## src/rtl/sdram_arb_pkg.sv

```systemverilog
// Shared types for the SDRAM port arbiter: FSM states and transaction owner.
package sdram_arb_pkg;

   typedef enum logic [1:0] {IDLE, BUSY, RELEASE} arb_state_t;
   typedef enum logic       {OWN_VID, OWN_CPU}     arb_owner_t;

endpackage

```

## src/rtl/sdram_arb_select.sv

```systemverilog
// Combinational owner decision: video has priority unless the CPU has been
// passed over for MAX_VID_RUN consecutive video grants.
module sdram_arb_select
   import sdram_arb_pkg::*;
#(
   parameter int MAX_VID_RUN = 8,
   parameter int CW          = $clog2(MAX_VID_RUN + 1)
) (
   input  logic          i_vid_req,
   input  logic          i_cpu_req,
   input  logic [CW-1:0] i_starve_cnt,
   output logic          o_grant,
   output arb_owner_t    o_owner
);

   logic w_starved;

   assign w_starved = (i_starve_cnt == CW'(MAX_VID_RUN));
   assign o_grant   = i_vid_req | i_cpu_req;
   assign o_owner   = (i_cpu_req && (!i_vid_req || w_starved)) ? OWN_CPU : OWN_VID;

endmodule

```

## src/rtl/sdram_arbiter.sv

```systemverilog
// Two-port SDRAM controller arbiter: video (high priority) vs CPU, one full
// req/ack transaction at a time, with a starvation bound for the CPU.
module sdram_arbiter
   import sdram_arb_pkg::*;
#(
   parameter int ADDR_WIDTH  = 24,
   parameter int DATA_WIDTH  = 32,
   parameter int MAX_VID_RUN = 8
) (
   input  logic                    clk,
   input  logic                    reset_n_i,
   input  logic                    vid_req_i,
   input  logic [ADDR_WIDTH-1:0]   vid_addr_i,
   output logic                    vid_ack_o,
   output logic [DATA_WIDTH-1:0]   vid_rdata_o,
   input  logic                    cpu_req_i,
   input  logic                    cpu_we_i,
   input  logic [ADDR_WIDTH-1:0]   cpu_addr_i,
   input  logic [DATA_WIDTH-1:0]   cpu_wdata_i,
   input  logic [DATA_WIDTH/8-1:0] cpu_be_i,
   output logic                    cpu_ack_o,
   output logic [DATA_WIDTH-1:0]   cpu_rdata_o,
   output logic                    ctrl_req_o,
   output logic                    ctrl_we_o,
   output logic [ADDR_WIDTH-1:0]   ctrl_addr_o,
   output logic [DATA_WIDTH-1:0]   ctrl_wdata_o,
   output logic [DATA_WIDTH/8-1:0] ctrl_be_o,
   input  logic                    ctrl_ack_i,
   input  logic [DATA_WIDTH-1:0]   ctrl_rdata_i
);

   localparam int CW = $clog2(MAX_VID_RUN + 1);

   arb_state_t    r_state;
   arb_owner_t    r_owner;
   logic [CW-1:0] r_starve_cnt;

   logic          w_grant;
   arb_owner_t    w_owner;

   sdram_arb_select #(
      .MAX_VID_RUN (MAX_VID_RUN),
      .CW          (CW)
   ) u_select (
      .i_vid_req    (vid_req_i),
      .i_cpu_req    (cpu_req_i),
      .i_starve_cnt (r_starve_cnt),
      .o_grant      (w_grant),
      .o_owner      (w_owner)
   );

   always_ff @(posedge clk or negedge reset_n_i) begin
      if (!reset_n_i) begin
         r_state      <= IDLE;
         r_owner      <= OWN_VID;
         r_starve_cnt <= '0;
         ctrl_req_o   <= 1'b0;
         ctrl_we_o    <= 1'b0;
         ctrl_addr_o  <= '0;
         ctrl_wdata_o <= '0;
         ctrl_be_o    <= '0;
         vid_ack_o    <= 1'b0;
         cpu_ack_o    <= 1'b0;
         vid_rdata_o  <= '0;
         cpu_rdata_o  <= '0;
      end else begin
         vid_ack_o <= 1'b0;
         cpu_ack_o <= 1'b0;
         case (r_state)
            IDLE: begin
               if (w_grant) begin
                  r_owner    <= w_owner;
                  ctrl_req_o <= 1'b1;
                  r_state    <= BUSY;
                  if (w_owner == OWN_CPU) begin
                     ctrl_we_o    <= cpu_we_i;
                     ctrl_addr_o  <= cpu_addr_i;
                     ctrl_wdata_o <= cpu_wdata_i;
                     ctrl_be_o    <= cpu_be_i;
                     r_starve_cnt <= '0;
                  end else begin
                     ctrl_we_o   <= 1'b0;
                     ctrl_addr_o <= vid_addr_i;
                     ctrl_be_o   <= '1;
                     // Only count video wins that actually kept the CPU waiting.
                     if (!cpu_req_i)
                        r_starve_cnt <= '0;
                     else if (r_starve_cnt != CW'(MAX_VID_RUN))
                        r_starve_cnt <= r_starve_cnt + CW'(1);
                  end
               end
            end
            BUSY: begin
               if (ctrl_ack_i) begin
                  ctrl_req_o <= 1'b0;
                  r_state    <= RELEASE;
                  if (r_owner == OWN_CPU) begin
                     cpu_ack_o   <= 1'b1;
                     cpu_rdata_o <= ctrl_rdata_i;
                  end else begin
                     vid_ack_o   <= 1'b1;
                     vid_rdata_o <= ctrl_rdata_i;
                  end
               end
            end
            // Gives the requester a cycle to drop req so it is not re-granted.
            RELEASE: r_state <= IDLE;
            default: r_state <= IDLE;
         endcase
      end
   end

endmodule

```

## config.mk

```make
export PLATFORM = asap7
export DESIGN_NAME = sdram_arbiter
export DESIGN_NICKNAME = d
export VERILOG_FILES = /design/src/rtl/sdram_arb_pkg.sv /design/src/rtl/sdram_arb_select.sv /design/src/rtl/sdram_arbiter.sv
export SDC_FILE = /design/constraint.sdc
export NUM_CORES = 1
export LEC_CHECK = 0
export BUFFER_PORTS_ARGS = -buffer_cell BUFx2_ASAP7_75t_R
export CORE_UTILIZATION = 30
export CORNER = BC
export CTS_CLUSTER_SIZE = 40
export DETAILED_ROUTE_END_ITERATION = 16
export SLEW_MARGIN = 5
export SYNTH_ARGS = -nofsm -noshare
export SYNTH_HDL_FRONTEND = slang
export SYNTH_HIERARCHICAL = 1
export SYNTH_MINIMUM_KEEP_SIZE = 0
export SYNTH_SLANG_ARGS = --single-unit
```

## constraint.sdc

```tcl
# times in ps, capacitances in fF
create_clock -name clk -period 360 [get_ports clk]
set_input_delay 36 -clock clk [delete_from_list [all_inputs] [get_ports clk]]
set_output_delay 36 -clock clk [all_outputs]
set_load 2 [all_outputs]
```

==> reports/results.txt, run 1 <==
The run finished with clean final reports. After floorplanning, the core was sized to cover 311.8 sq um. The design internal power is 1939 uW.

Measured along the y axis, the die boundary spans 19.80 microns. The worst hold path stage count works out to 3. The critical path goes through INVx1, OR4x1, AOI21x1, BUFx3, NAND2x1, OA211x2, BUFx2, AOI21x1.

The tools report the die area as 391.8 sq um. The number of endpoints with negative hold slack in the final report was 0. The tools report the data required time of the critical path as 405 ps. For the number of pins exceeding their max-slew limit in the final report, the log shows 0.

The cell that appears most often on the critical path is AOI21x1. The peak ir drop on the vdd network came out at 0.004361 V. After detailed routing, the average wire length per cell comes to 1.951 microns. For this design the top-level I/O count stands at 250.

The tools report the starting DRC count in detailed routing as 147. The tightest min-delay check is of the in -> reg type. The signed area change from the synthesized netlist to the final layout came out at 40.69%. The mean number of vias per cell was 6.094; the aggregate global routing overflow was 0.

For the buffer levels on the longest clock path, the log shows 2. Timing would allow up to 3827 MHz. Combinational cells account for 42.1% of the total power.

The number of buffers inserted by post-CTS setup repair was 0. Most used standard cell by instance count after synthesis: INVx1. Entering global routing, the biggest net connects 71 pins. In this run the power density over the cells is 22170 mW/mm^2. During synthesis, Yosys emitted a total of 33 warnings. The startpoint of the most critical hold path is ctrl_rdata_i[28]. Synthesis instantiated 30 different standard cells from the library. In this run the worst path has a maximum fanout of 49. In this run the critical register-to-register path is captured at ctrl_addr_o[16]. For this run, the share of the core covered by cells in the final layout is 42.87%. The share of synthesized area in the top cell type comes to 53.87%.

Clock skew on the completed layout was measured at 3.602 ps. By count the netlist is led by INVx1 (168), DFFASRHQNx1 (135), AND5x1 (66). Data arrives at the worst endpoint at 307 ps. M3 track utilization from global routing: 16.09%. The most area-hungry cell type in the Yosys netlist was DFFASRHQNx1. The tools report the share of power burned in the clock network as 20.5%. The run gives 658 as the number of instances in the synthesized netlist. The logs give 7637 for the number of global-route vias before repair and 1024 uW for the net switching component of the power. Diode insertion count for antenna repair: 0. The number of clock sinks is 135, and the number of buffers created by CTS is 17. Clock latency on the worst-skew pair, taken at its later pin, is 61 ps. The routed layout has 7874 vias. Summing all multi-input logic gate instances after layout gives 31.03 sq um.

The share of the Yosys chip area taken by registers is 53.87%. A synthesized cell averages 0.1444 sq um. In this design, the stage delay of the slowest critical-path cell is 57 ps. The initial utilization of the core area, before any placement, comes to 30.47%.

In this run the number of H-tree levels came out at 4. The worst hold path terminates at vid_rdata_o[28]. The M2 track utilization from global routing was 16.65%; the transition time at the pin with the least slew margin was 185.0 ps. Register area: 51.18 sq um. By area the synthesized netlist is led by DFFASRHQNx1 (54%), AND5x1 (8.1%), INVx1 (7.7%), AO21x1 (5.4%), AO21x2 (4.0%). The detail route stage leaves a number of antenna-violating nets equal to 0. The flip-flop and latch count after synthesis is 135, and the leakage component of the power is 0.06108 uW.

In the synthesized netlist the dominant register cell turns out to be DFFASRHQNx1. The tools report the routed wire length as 2521 microns. The overall global routing resource usage was 7.854%; the fraction of registers with async set or reset after synthesis was 100.0%. Global routing consumed, on the M4 layer, 2.662% of the routing resources. The count of unresolved DRC violations after routing was 0. Most utilized layer in the global route result: M2. Setup slack on the worst reg-to-reg path comes out at 99 ps. The number of cells on the worst reg-to-reg path is 8.

The master of the slowest instance on the critical path is DFFASRHQNx1. The synthesized cell area was 95.00 sq um; the number of core rows was 65. The total number of nets in the final design was 1275.

The kind of start point of the critical path is a register. Setup violations remaining at the end of the flow were counted as 0. Summed over all failing endpoints, the final setup total negative slack is 0 ps. The type of the setup path with the least slack was reg -> reg.

The first-pass GRT wire length was 3886 microns; the estimated wirelength of the detail-placed design was 1712 microns. Across the run, the number of max-cap violations was 0. Of the total power, the share spent switching nets is 34.56%. Measured against its own limit, the worst slew margin works out to 42.20%. Of the total power, registers draw 37.4%.

The tools report the critical register-to-register path startpoint as r_starve_cnt[0]. TritonCTS built the clock tree. The post-route minimum period is 261.3 ps, and the layout filler cell count is 1609.

The die is 19.80 microns wide. Setup repair after global routing left no endpoint under its margin. Number of input and output port buffers inserted: 249. Cells with a size suffix above 1 make up 42.69% of the layout. Of the available clock period, the critical path in the final layout requires 72.58%. After clock tree synthesis, the clock-pin slew on the worst setup and hold paths is 12 ps.

In this run the clock root is driven by a BUFx4. The category of the worst setup path capture point is a register. The final weighted congestion in routability-driven placement was 0.5489. The first TritonRoute pass finished after 3 iterations.
## power by group through the flow
stage	sequential, uW	combinational [uW]	clock [uW]
after global placement	1120	1210	0
after floorplan	1100	828	0
after global routing	1120	1320	634
after detailed placement	1120	1210	0
final	1110	1250	606
after CTS	1110	1260	617
## registers in the layout, summed over array words and instances (netlist names)
signal        flops
ctrl_be_o         4
r_starve_cnt      4
ctrl_wdata_o     32
ctrl_req_o        1
cpu_ack_o         1
ctrl_addr_o      24
ctrl_we_o         1
vid_rdata_o      32
r_state           2
cpu_rdata_o      32
vid_ack_o         1
r_owner           1
## timing repair
item,4_1_cts,5_1_grt
hold buffers,126,8
hold endpoints to repair,86,10
gates resized for setup,0,0
## area by class of cell
| type | instances | share of cell area, % |
|---|---|---|
| clock buffers | 27 | 3.807 |
| clock inverters | 1 | 0.05454 |
| inverters | 171 | 5.629 |
| multi-input cells | 299 | 23.21 |
| flip-flops and latches | 135 | 38.29 |
| well taps | 130 | 2.836 |
| tie cells | 135 | 4.418 |
| repair buffers | 394 | 21.75 |
## layout by cell type (no fill, tap or decap)
cell type,n
INVx2,3
BUFx2,384
AO21x1,59
BUFx8,5
OR4x1,1
AND4x2,1
AND5x1,66
AND4x1,2
BUFx10,16
NAND3x1,1
AO31x2,1
AO21x2,37
OR3x1,2
AOI22x1,4
OR2x2,2
BUFx4,1
AOI21x1,27
OR4x2,2
OA211x2,25
INVx1,168
TIEHIx1,135
AO221x1,1
AND3x1,2
OAI21x1,1
NOR2x1,34
BUFx3,9
INVx3,1
AND2x2,1
AO22x1,2
BUFx6f,3
DFFASRHQNx1,135
OA21x2,1
AND3x4,1
BUFx12,3
NAND2x1,26
## how the worst max path moves through the flow
stage,startpoint,end,cells after the start
after floorplan,r_starve_cnt[0],ctrl_wdata_o[26],7
after global placement,r_starve_cnt[0],r_starve_cnt[2],7
after detailed placement,r_starve_cnt[0],r_starve_cnt[2],7
after CTS,r_starve_cnt[0],r_starve_cnt[2],7
after global routing,r_starve_cnt[0],ctrl_addr_o[0],8
final,r_starve_cnt[0],ctrl_addr_o[16],8
## logic make-up after synthesis
logic type / share of synthesized area [%]
buffers and inverters: 13.44
flip-flops: 53.87
other: 0.04604
AND/OR/NAND/NOR: 15.33
AO/OA/AOI/OAI: 17.31
## critical path, delay by kind of cell (launching register included)
family	cells	cell delay (ps)
buf+inv	3	68
flops	1	57
compound gates	3	50
simple gates	2	40
## per-stage QoR
| step | hold slack [ps] | cells | instance area (sq um) | total power, uW | setup WS, ps |
|---|---|---|---|---|---|
| after floorplan | 19.10 | 792 | 100.9 | 1930 | 153.2 |
| final | 3.855 | 1292 | 133.7 | 2963 | 98.71 |
| after detailed placement | 38.78 | 1130 | 118.7 | 2333 | 115.7 |
| after global placement | 38.41 | 1130 | 118.7 | 2325 | 117.7 |
| after global routing | -0.006321 | 1292 | 133.7 | 3072 | 95.27 |
| after CTS | 0.02016 | 1284 | 133.1 | 2985 | 111.4 |
## per-layer routing
layer	part of all wire [%]	wire, microns	vias up
M1	-	-	3020
M2	36	911	4195
M3	49	1227	474
M6	0	0	0
M4	8.5	215	185
M7	0	0	-
M5	6.6	166	0
Note: power is estimated with default switching activity, not from simulation.
==> run 2, diff against run 1 <==
clock period = 250 ps   (was 360 ps; I/O delays follow)
==> reports/results.txt, run 2 (same netlist as run 1, synthesis figures left out) <==
Pin placement for this block handled 250 I/O pins. For the number of global-route vias before repair, the log shows 8277. The clock reaches the later pin of the worst-skew pair after 62 ps.

The transition time at the pin with the least slew margin was 113.2 ps; the final setup violation count was 0. Subtracting the final worst setup slack from the clock period gives 249.3 ps. The worst setup path is of the reg -> reg kind. For this design the total switching power over the nets is 1577 uW. The number of input and output port buffers inserted is 249, and the detailed-route wire length per cell is 1.841 microns.

The floorplan step defined a die boundary enclosing 391.8 sq um. The kind of start point of the critical path was a register. The longest clock path from root to sink contains 2 buffers. The tightest hold path in the finished design has a slack of 2.252 ps. The final route contains 8601 vias. For the number of core rows, the log shows 65. Category of the worst setup path capture point: a register. The first-pass GRT wire length is 4085 microns. The clock network is responsible for 19.2% of the overall power.

The fraction of layout cells with a size suffix above 1 was 48.69%. After clock tree synthesis, the clock-pin slew on the worst setup and hold paths is 12 ps. Measured along the x axis, the die boundary spans 19.80 microns. The logs give 31.03 sq um for the combined area of the multi-input logic cells and 171 for the starting DRC count in detailed routing. Across the run, the number of max-cap violations was 0. In this run, post-CTS repair resized a total of 0 instances. The layout filler cell count is 1606. Counting tap cells, the placed design contains a total of 1136 instances. On the final layout, the worst clock skew is 3.567 ps. Based on the critical path, the design can be clocked at up to 4010 MHz. Power density over cell area: 31340 mW/mm^2. Diode insertion count for antenna repair: 0.

The most critical setup path has its endpoint at ctrl_addr_o[7]. The library cell used as clock root buffer was BUFx4. In the global route stage, overall resource usage came out at 8.166%.

In the final layout, the registers with the most flip-flops are cpu_rdata_o: 32 flops, ctrl_wdata_o: 32 flops, vid_rdata_o: 32 flops. Net switching is 35.02% of the power. Estimated wirelength of the detail-placed design: 1749 microns. Counting cells, the worst reg-to-reg path comes to 9.

In this run the worst path has a maximum fanout of 49. The logs give 64.64% for the worst slew margin relative to its limit and 0.5727 for the final weighted congestion in routability-driven placement. Arrival time reported for the critical path endpoint: 298 ps. In this run the critical register-to-register path is launched from r_starve_cnt[2]. The total area inside the core boundary comes to 311.8 sq um. The sequential power share is 35.4%.

The master of the slowest instance on the critical path is DFFASRHQNx1. Clock tree synthesis found a total of 135 sinks. The H-tree was split into 4 levels. The signal on the critical path passes through INVx1, OR4x1, AOI21x1, BUFx6f, NAND2x1, OA211x2, BUFx2, AOI21x1, BUFx2.

The area growth from synthesis to layout is 51.23%. For this run the aggregate overflow at the end of global routing stands at 0. The first detailed-routing pass took 4 iterations. In the layout the commonest cells are BUFx2 (506), INVx1 (168), DFFASRHQNx1 (135), TIEHIx1 (135), AND5x1 (66).

The mean number of vias per cell works out to 6.023. Worst reg2reg path endpoint: ctrl_addr_o[7]. The logs give 233 microns for the M4 routed wirelength and 1428 for the final cell count without fillers.

The worst-case IR drop observed on VDD is 0.007302 V. Signal routing reaches up to M5. Clock tree synthesis inserted a total of 17 buffers. The initial utilization of the core area, before any placement, comes to 30.47%. For this run, the post-layout net count is 1407. For this run, the slowest stage of the critical path takes 48 ps.

Per report_power, the combinational group accounts for 45.5% of the total. The logs give 0 for the count of unresolved DRC violations after routing and 0 for the number of endpoints with negative hold slack in the final report. For the data required time of the critical path, the log shows 298 ps. Tracing the worst setup path back leads to its startpoint at r_starve_cnt[2]. Entering global routing, the biggest net connects 67 pins. TritonCTS built the clock tree. The number of nets still failing antenna checks after routing is 0, and the leakage component of the power is 0.06760 uW.

After detailed routing, the wire length on M2 is 939 microns. Reg2reg setup slack: 0.7 ps. Setup repair after global routing left no endpoint under its margin. The run gives 51.18 sq um as the register area. In this run the worst hold path is classified as in -> reg. The routed length on M3 is 1266 microns, and the part of the cycle the worst path needs is 99.74%. The internal power of the cells totals 2926 uW. The number of pins exceeding their max-slew limit in the final report is 0, and the die boundary height is 19.80 microns. The flow ran to the end, and the final reports show no timing, DRC or antenna violations. The library cell used most frequently in the layout, excluding fill and tap cells, is BUFx2. Summed over all failing endpoints, the final setup total negative slack is 0 ps. Summed over all layers, the routed wires come to 2629 microns.
run 2: critical path, delay by kind of cell (launching register included):
family / cells / cell delay, ps
AOI/OAI and AO/OA: 3 / 50
DFF: 1 / 48
buffers and inverters: 4 / 67
and+or+nand+nor: 2 / 38
run 2: worst min path at each step:
stage,cells past startpoint,start,end
floorplan,0,reset_n_i,cpu_ack_o
global placement,1,reset_n_i,cpu_rdata_o[20]
detailed placement,1,reset_n_i,cpu_rdata_o[20]
CTS,3,ctrl_rdata_i[22],vid_rdata_o[22]
global route,4,ctrl_rdata_i[0],cpu_rdata_o[0]
finish,4,ctrl_rdata_i[30],cpu_rdata_o[30]
run 2: power by group through the flow:
stage	Sequential, uW	Clock [uW]	Combinational, uW
6_report	1590	863	2050
3_3_place_gp	1610	0	1760
3_5_place_dp	1610	0	1770
5_1_grt	1610	903	2150
4_1_cts	1590	877	2030
2_1_floorplan	1590	0	1190
run 2: layer usage:
layer,GRT usage [%],vias to the layer above
M7,0,-
M6,0,0
M5,3.535,0
M4,2.963,185
M3,16.30,557
M2,17.28,4571
M1,-,3288
run 2: layout make-up:
cell class                      instances  share of cell area [%]
Clock inverter                          9                  0.5277
Sequential cell                       135                   35.62
Clock buffer                           23                   3.085
Tap cell                              130                   2.639
Multi-Input combinational cell        299                   21.60
Tie cell                              135                   4.110
Timing Repair Buffer                  526                   27.19
Inverter                              171                   5.236
run 2: timing repair:
item	in CTS	in global routing
hold buffers	234	23
setup endpoints to repair	0	5
hold endpoints to repair	153	37
setup buffers	0	3
run 2: metrics by stage:
step	cell area, sq um	total power, uW	util (%)	setup WS [ps]
2_1_floorplan	100.9	2780	-	43.21
3_3_place_gp	119.5	3369	38.32	37.07
3_5_place_dp	119.5	3378	38.32	37.62
4_1_cts	141.7	4503	45.46	12.49
5_1_grt	143.7	4664	46.08	1.223
6_report	143.7	4502	46.08	0.6510
==> run 3, diff against run 2 <==
RECOVER_POWER = 50   (was not set)
==> reports/results.txt, run 3 (same netlist as run 1, synthesis figures left out) <==
In this run, CTS created clock tree buffers numbering 17. The run gives 0 as the count of unresolved DRC violations after routing. The first detailed-routing pass took 4 iterations.

In this run the power density over the cells is 31370 mW/mm^2. In the layout the commonest cells are BUFx2 (511), INVx1 (168), DFFASRHQNx1 (135), TIEHIx1 (135), AND5x1 (66). Among cell families on the critical path, the largest total delay comes from buffers and inverters. TritonCTS built the clock tree. Across all layers, the routed design uses 8615 vias. The tools report the leakage component of the power as 0.06736 uW. The worst setup path startpoint is r_starve_cnt[2]. The final weighted congestion in routability-driven placement is 0.5727, and the maximum cell stage delay along the critical path is 48 ps. The buffering stage count on the worst path with inverters included came out at 4. For the combinational power share, the log shows 45.4%. The final setup violation count was 4. Clock skew on the completed layout was measured at 3.567 ps.

At the worst endpoint, the required time is 298 ps. For the worst setup path, the data arrival time is 300 ps. The tools report the number of pins exceeding their max-slew limit in the final report as 0.

Type of the setup path with the least slack: reg -> reg. The die boundary height is 19.80 microns. In the routed layout, each cell is associated on average with a via count of 6.033. At the pin with the least slew margin, the transition time is 118.3 ps.

The worst pin sits at a relative slew slack of 63.03%. During I/O placement, the number of pins put on the boundary was 250. After floorplanning, the core was divided into 65 placement rows.

The net switching component of the power came out at 1576 uW. The logic depth of the worst path, buffers included works out to 9. Port buffering added 249 buffers.

Of all nets on the critical path, the largest fanout is 49. The repair_antennas step left the layout with diodes totalling 0. The run gives 51.18 sq um as the register area. On the critical path, the stage with the largest delay is an instance of DFFASRHQNx1. Setup repair after global routing left no endpoint under its margin. The worst register-to-register path has a depth of 9.

In this run the critical register-to-register path is captured at ctrl_addr_o[7]. Counting along the longest clock path gives a buffer depth of 2. The tools report the kind of start point of the critical path as a register. In the final layout, the multi-input gates occupy 31.03 sq um.

The number of clock sinks came out at 135. The library cell used as clock root buffer is BUFx4. Signed area change from the synthesized netlist to the final layout: 51.03%. The post-route minimum period is 251.6 ps, and the layout filler cell count is 1604. Post-placement cell area: 119.5 sq um. The run gives 1407 as the total number of nets in the final design.

The tools report the category of the worst setup path capture point as a register. Of the cells placed in the final design, the portion with a size suffix greater than 1 is 48.69%. The run gives 0.007302 V as the peak ir drop on the vdd network. Worst setup path endpoint: ctrl_addr_o[7]. Clock network latency to the later pin of the worst-skew pair: 63 ps. The routed design has 2623 microns of wire. In this run the critical register-to-register path is launched from r_starve_cnt[2]. The die is 19.80 microns wide. Switching part of the total power: 35.02%. The maximum clock frequency was 3975 MHz; the clock-pin transition on the worst setup and hold timing paths was 12 ps.

Entering global routing, the biggest net connects 67 pins. The clock network is responsible for 19.2% of the overall power. The number of gates resized after CTS was 0.

The flow ran to the end, but the final reports show violations. Of the total power, registers draw 35.4%. Summed over all nets, the half-perimeter wirelength after detailed placement is 1749 microns. The largest registers in the layout are cpu_rdata_o: 32 flops, ctrl_wdata_o: 32 flops, vid_rdata_o: 32 flops.

After floorplanning, the core was sized to cover 311.8 sq um. On the final layout, the worst hold slack is 2.297 ps. The finished layout holds 1428 standard cells, fillers aside. The floorplan step defined a die boundary enclosing 391.8 sq um. The post-route cell area is 143.5 sq um, and the placed instance count is 1136. The final reports fail on negative setup slack.

For this run, the total global-route usage over all layers was measured as 8.166%. Design internal power: 2925 uW. After global routing the overflow that remains totals 0.

The critical path goes through INVx1, OR4x1, AOI21x1, BUFx6f, NAND2x1, OA211x2, BUFx2, AOI21x1, BUFx2. After detailed routing, the average wire length per cell comes to 1.837 microns. The detail route stage leaves a number of antenna-violating nets equal to 0. The tools report the minimum setup slack in the final design as -1.560 ps. For the setup slack after placement, the log shows 37.62 ps.

Effective utilization at floorplan: 30.47%. The starting DRC count in detailed routing is 193. The commonest non-fill, non-tap cell in the layout is BUFx2. In the finished design, the share of the clock period the worst path needs comes to 100.6%. The run gives 0 as the number of endpoints with negative hold slack in the final report. For the number of max-cap violations, the log shows 0. The number of global-route vias before repair came out at 8277.

The min-delay analysis places its worst path in the category in -> reg. The clock tree synthesis step divided the H-tree into 4 levels. For flop-to-flop paths, the worst setup slack is -2 ps. The first global-routing pass estimated 4085 microns of wire.
run 3: changes by cell type in the layout (fill, tap and decap cells not counted):
cell    delta
BUFx3      -3
BUFx6f     -2
BUFx2      +5
run 3: how the worst min path moves through the flow:
stage,start,end,slack (ps),cells after the start
global route,ctrl_rdata_i[0],cpu_rdata_o[0],-0.03,4
detailed placement,reset_n_i,cpu_rdata_o[20],37,1
global placement,reset_n_i,cpu_rdata_o[20],37,1
CTS,ctrl_rdata_i[22],vid_rdata_o[22],-10,3
finish,ctrl_rdata_i[30],cpu_rdata_o[30],2,4
floorplan,reset_n_i,cpu_ack_o,8,0
run 3: worst min-delay path: cells and delay by family:
family	cells	cell delay, ps
buffers and inverters	2	24
AND/OR/NAND/NOR	1	17
AO/OA/AOI/OAI	1	12
run 3: cell type report:
type / count / share of cell area, %
clock buffer: 23 / 3.089
clock inverter: 9 / 0.5284
inverter: 171 / 5.243
multi-input combinational: 299 / 21.62
sequential: 135 / 35.67
tap: 130 / 2.642
tie: 135 / 4.115
timing repair buffer: 526 / 27.09
run 3: repair_timing:
action	CTS	global route
setup buffers	0	3
setup endpoints to repair	0	5
endpoints found under the hold margin	153	37
hold buffers	234	23
run 3: power by group through the flow:
stage / registers [uW] / clock network, uW / logic (uW)
4_1_cts: 1590 / 877 / 2030
6_report: 1590 / 863 / 2050
3_3_place_gp: 1610 / 0 / 1760
3_5_place_dp: 1610 / 0 / 1770
2_1_floorplan: 1590 / 0 / 1190
5_1_grt: 1610 / 903 / 2150
run 3: metrics by stage:
stage	total power [uW]	TNS, ps	util [%]
2_1_floorplan	2780	0	-
3_3_place_gp	3369	0	38.32
3_5_place_dp	3378	0	38.32
4_1_cts	4503	0	45.46
5_1_grt	4662	0	46.02
6_report	4501	-4.278	46.02
run 3: per-layer routing:
layer  vias to the layer above  wire length [microns]  part of all wire (%)  track usage, %
M1                        3288                      -                     -               -
M7                           -                      0                     0               0
M3                         551                   1268                    48           16.30
M2                        4597                    937                    36           17.28
M4                         179                    228                   8.7           2.963
M5                           0                    189                   7.2           3.535
M6                           0                      0                     0               0
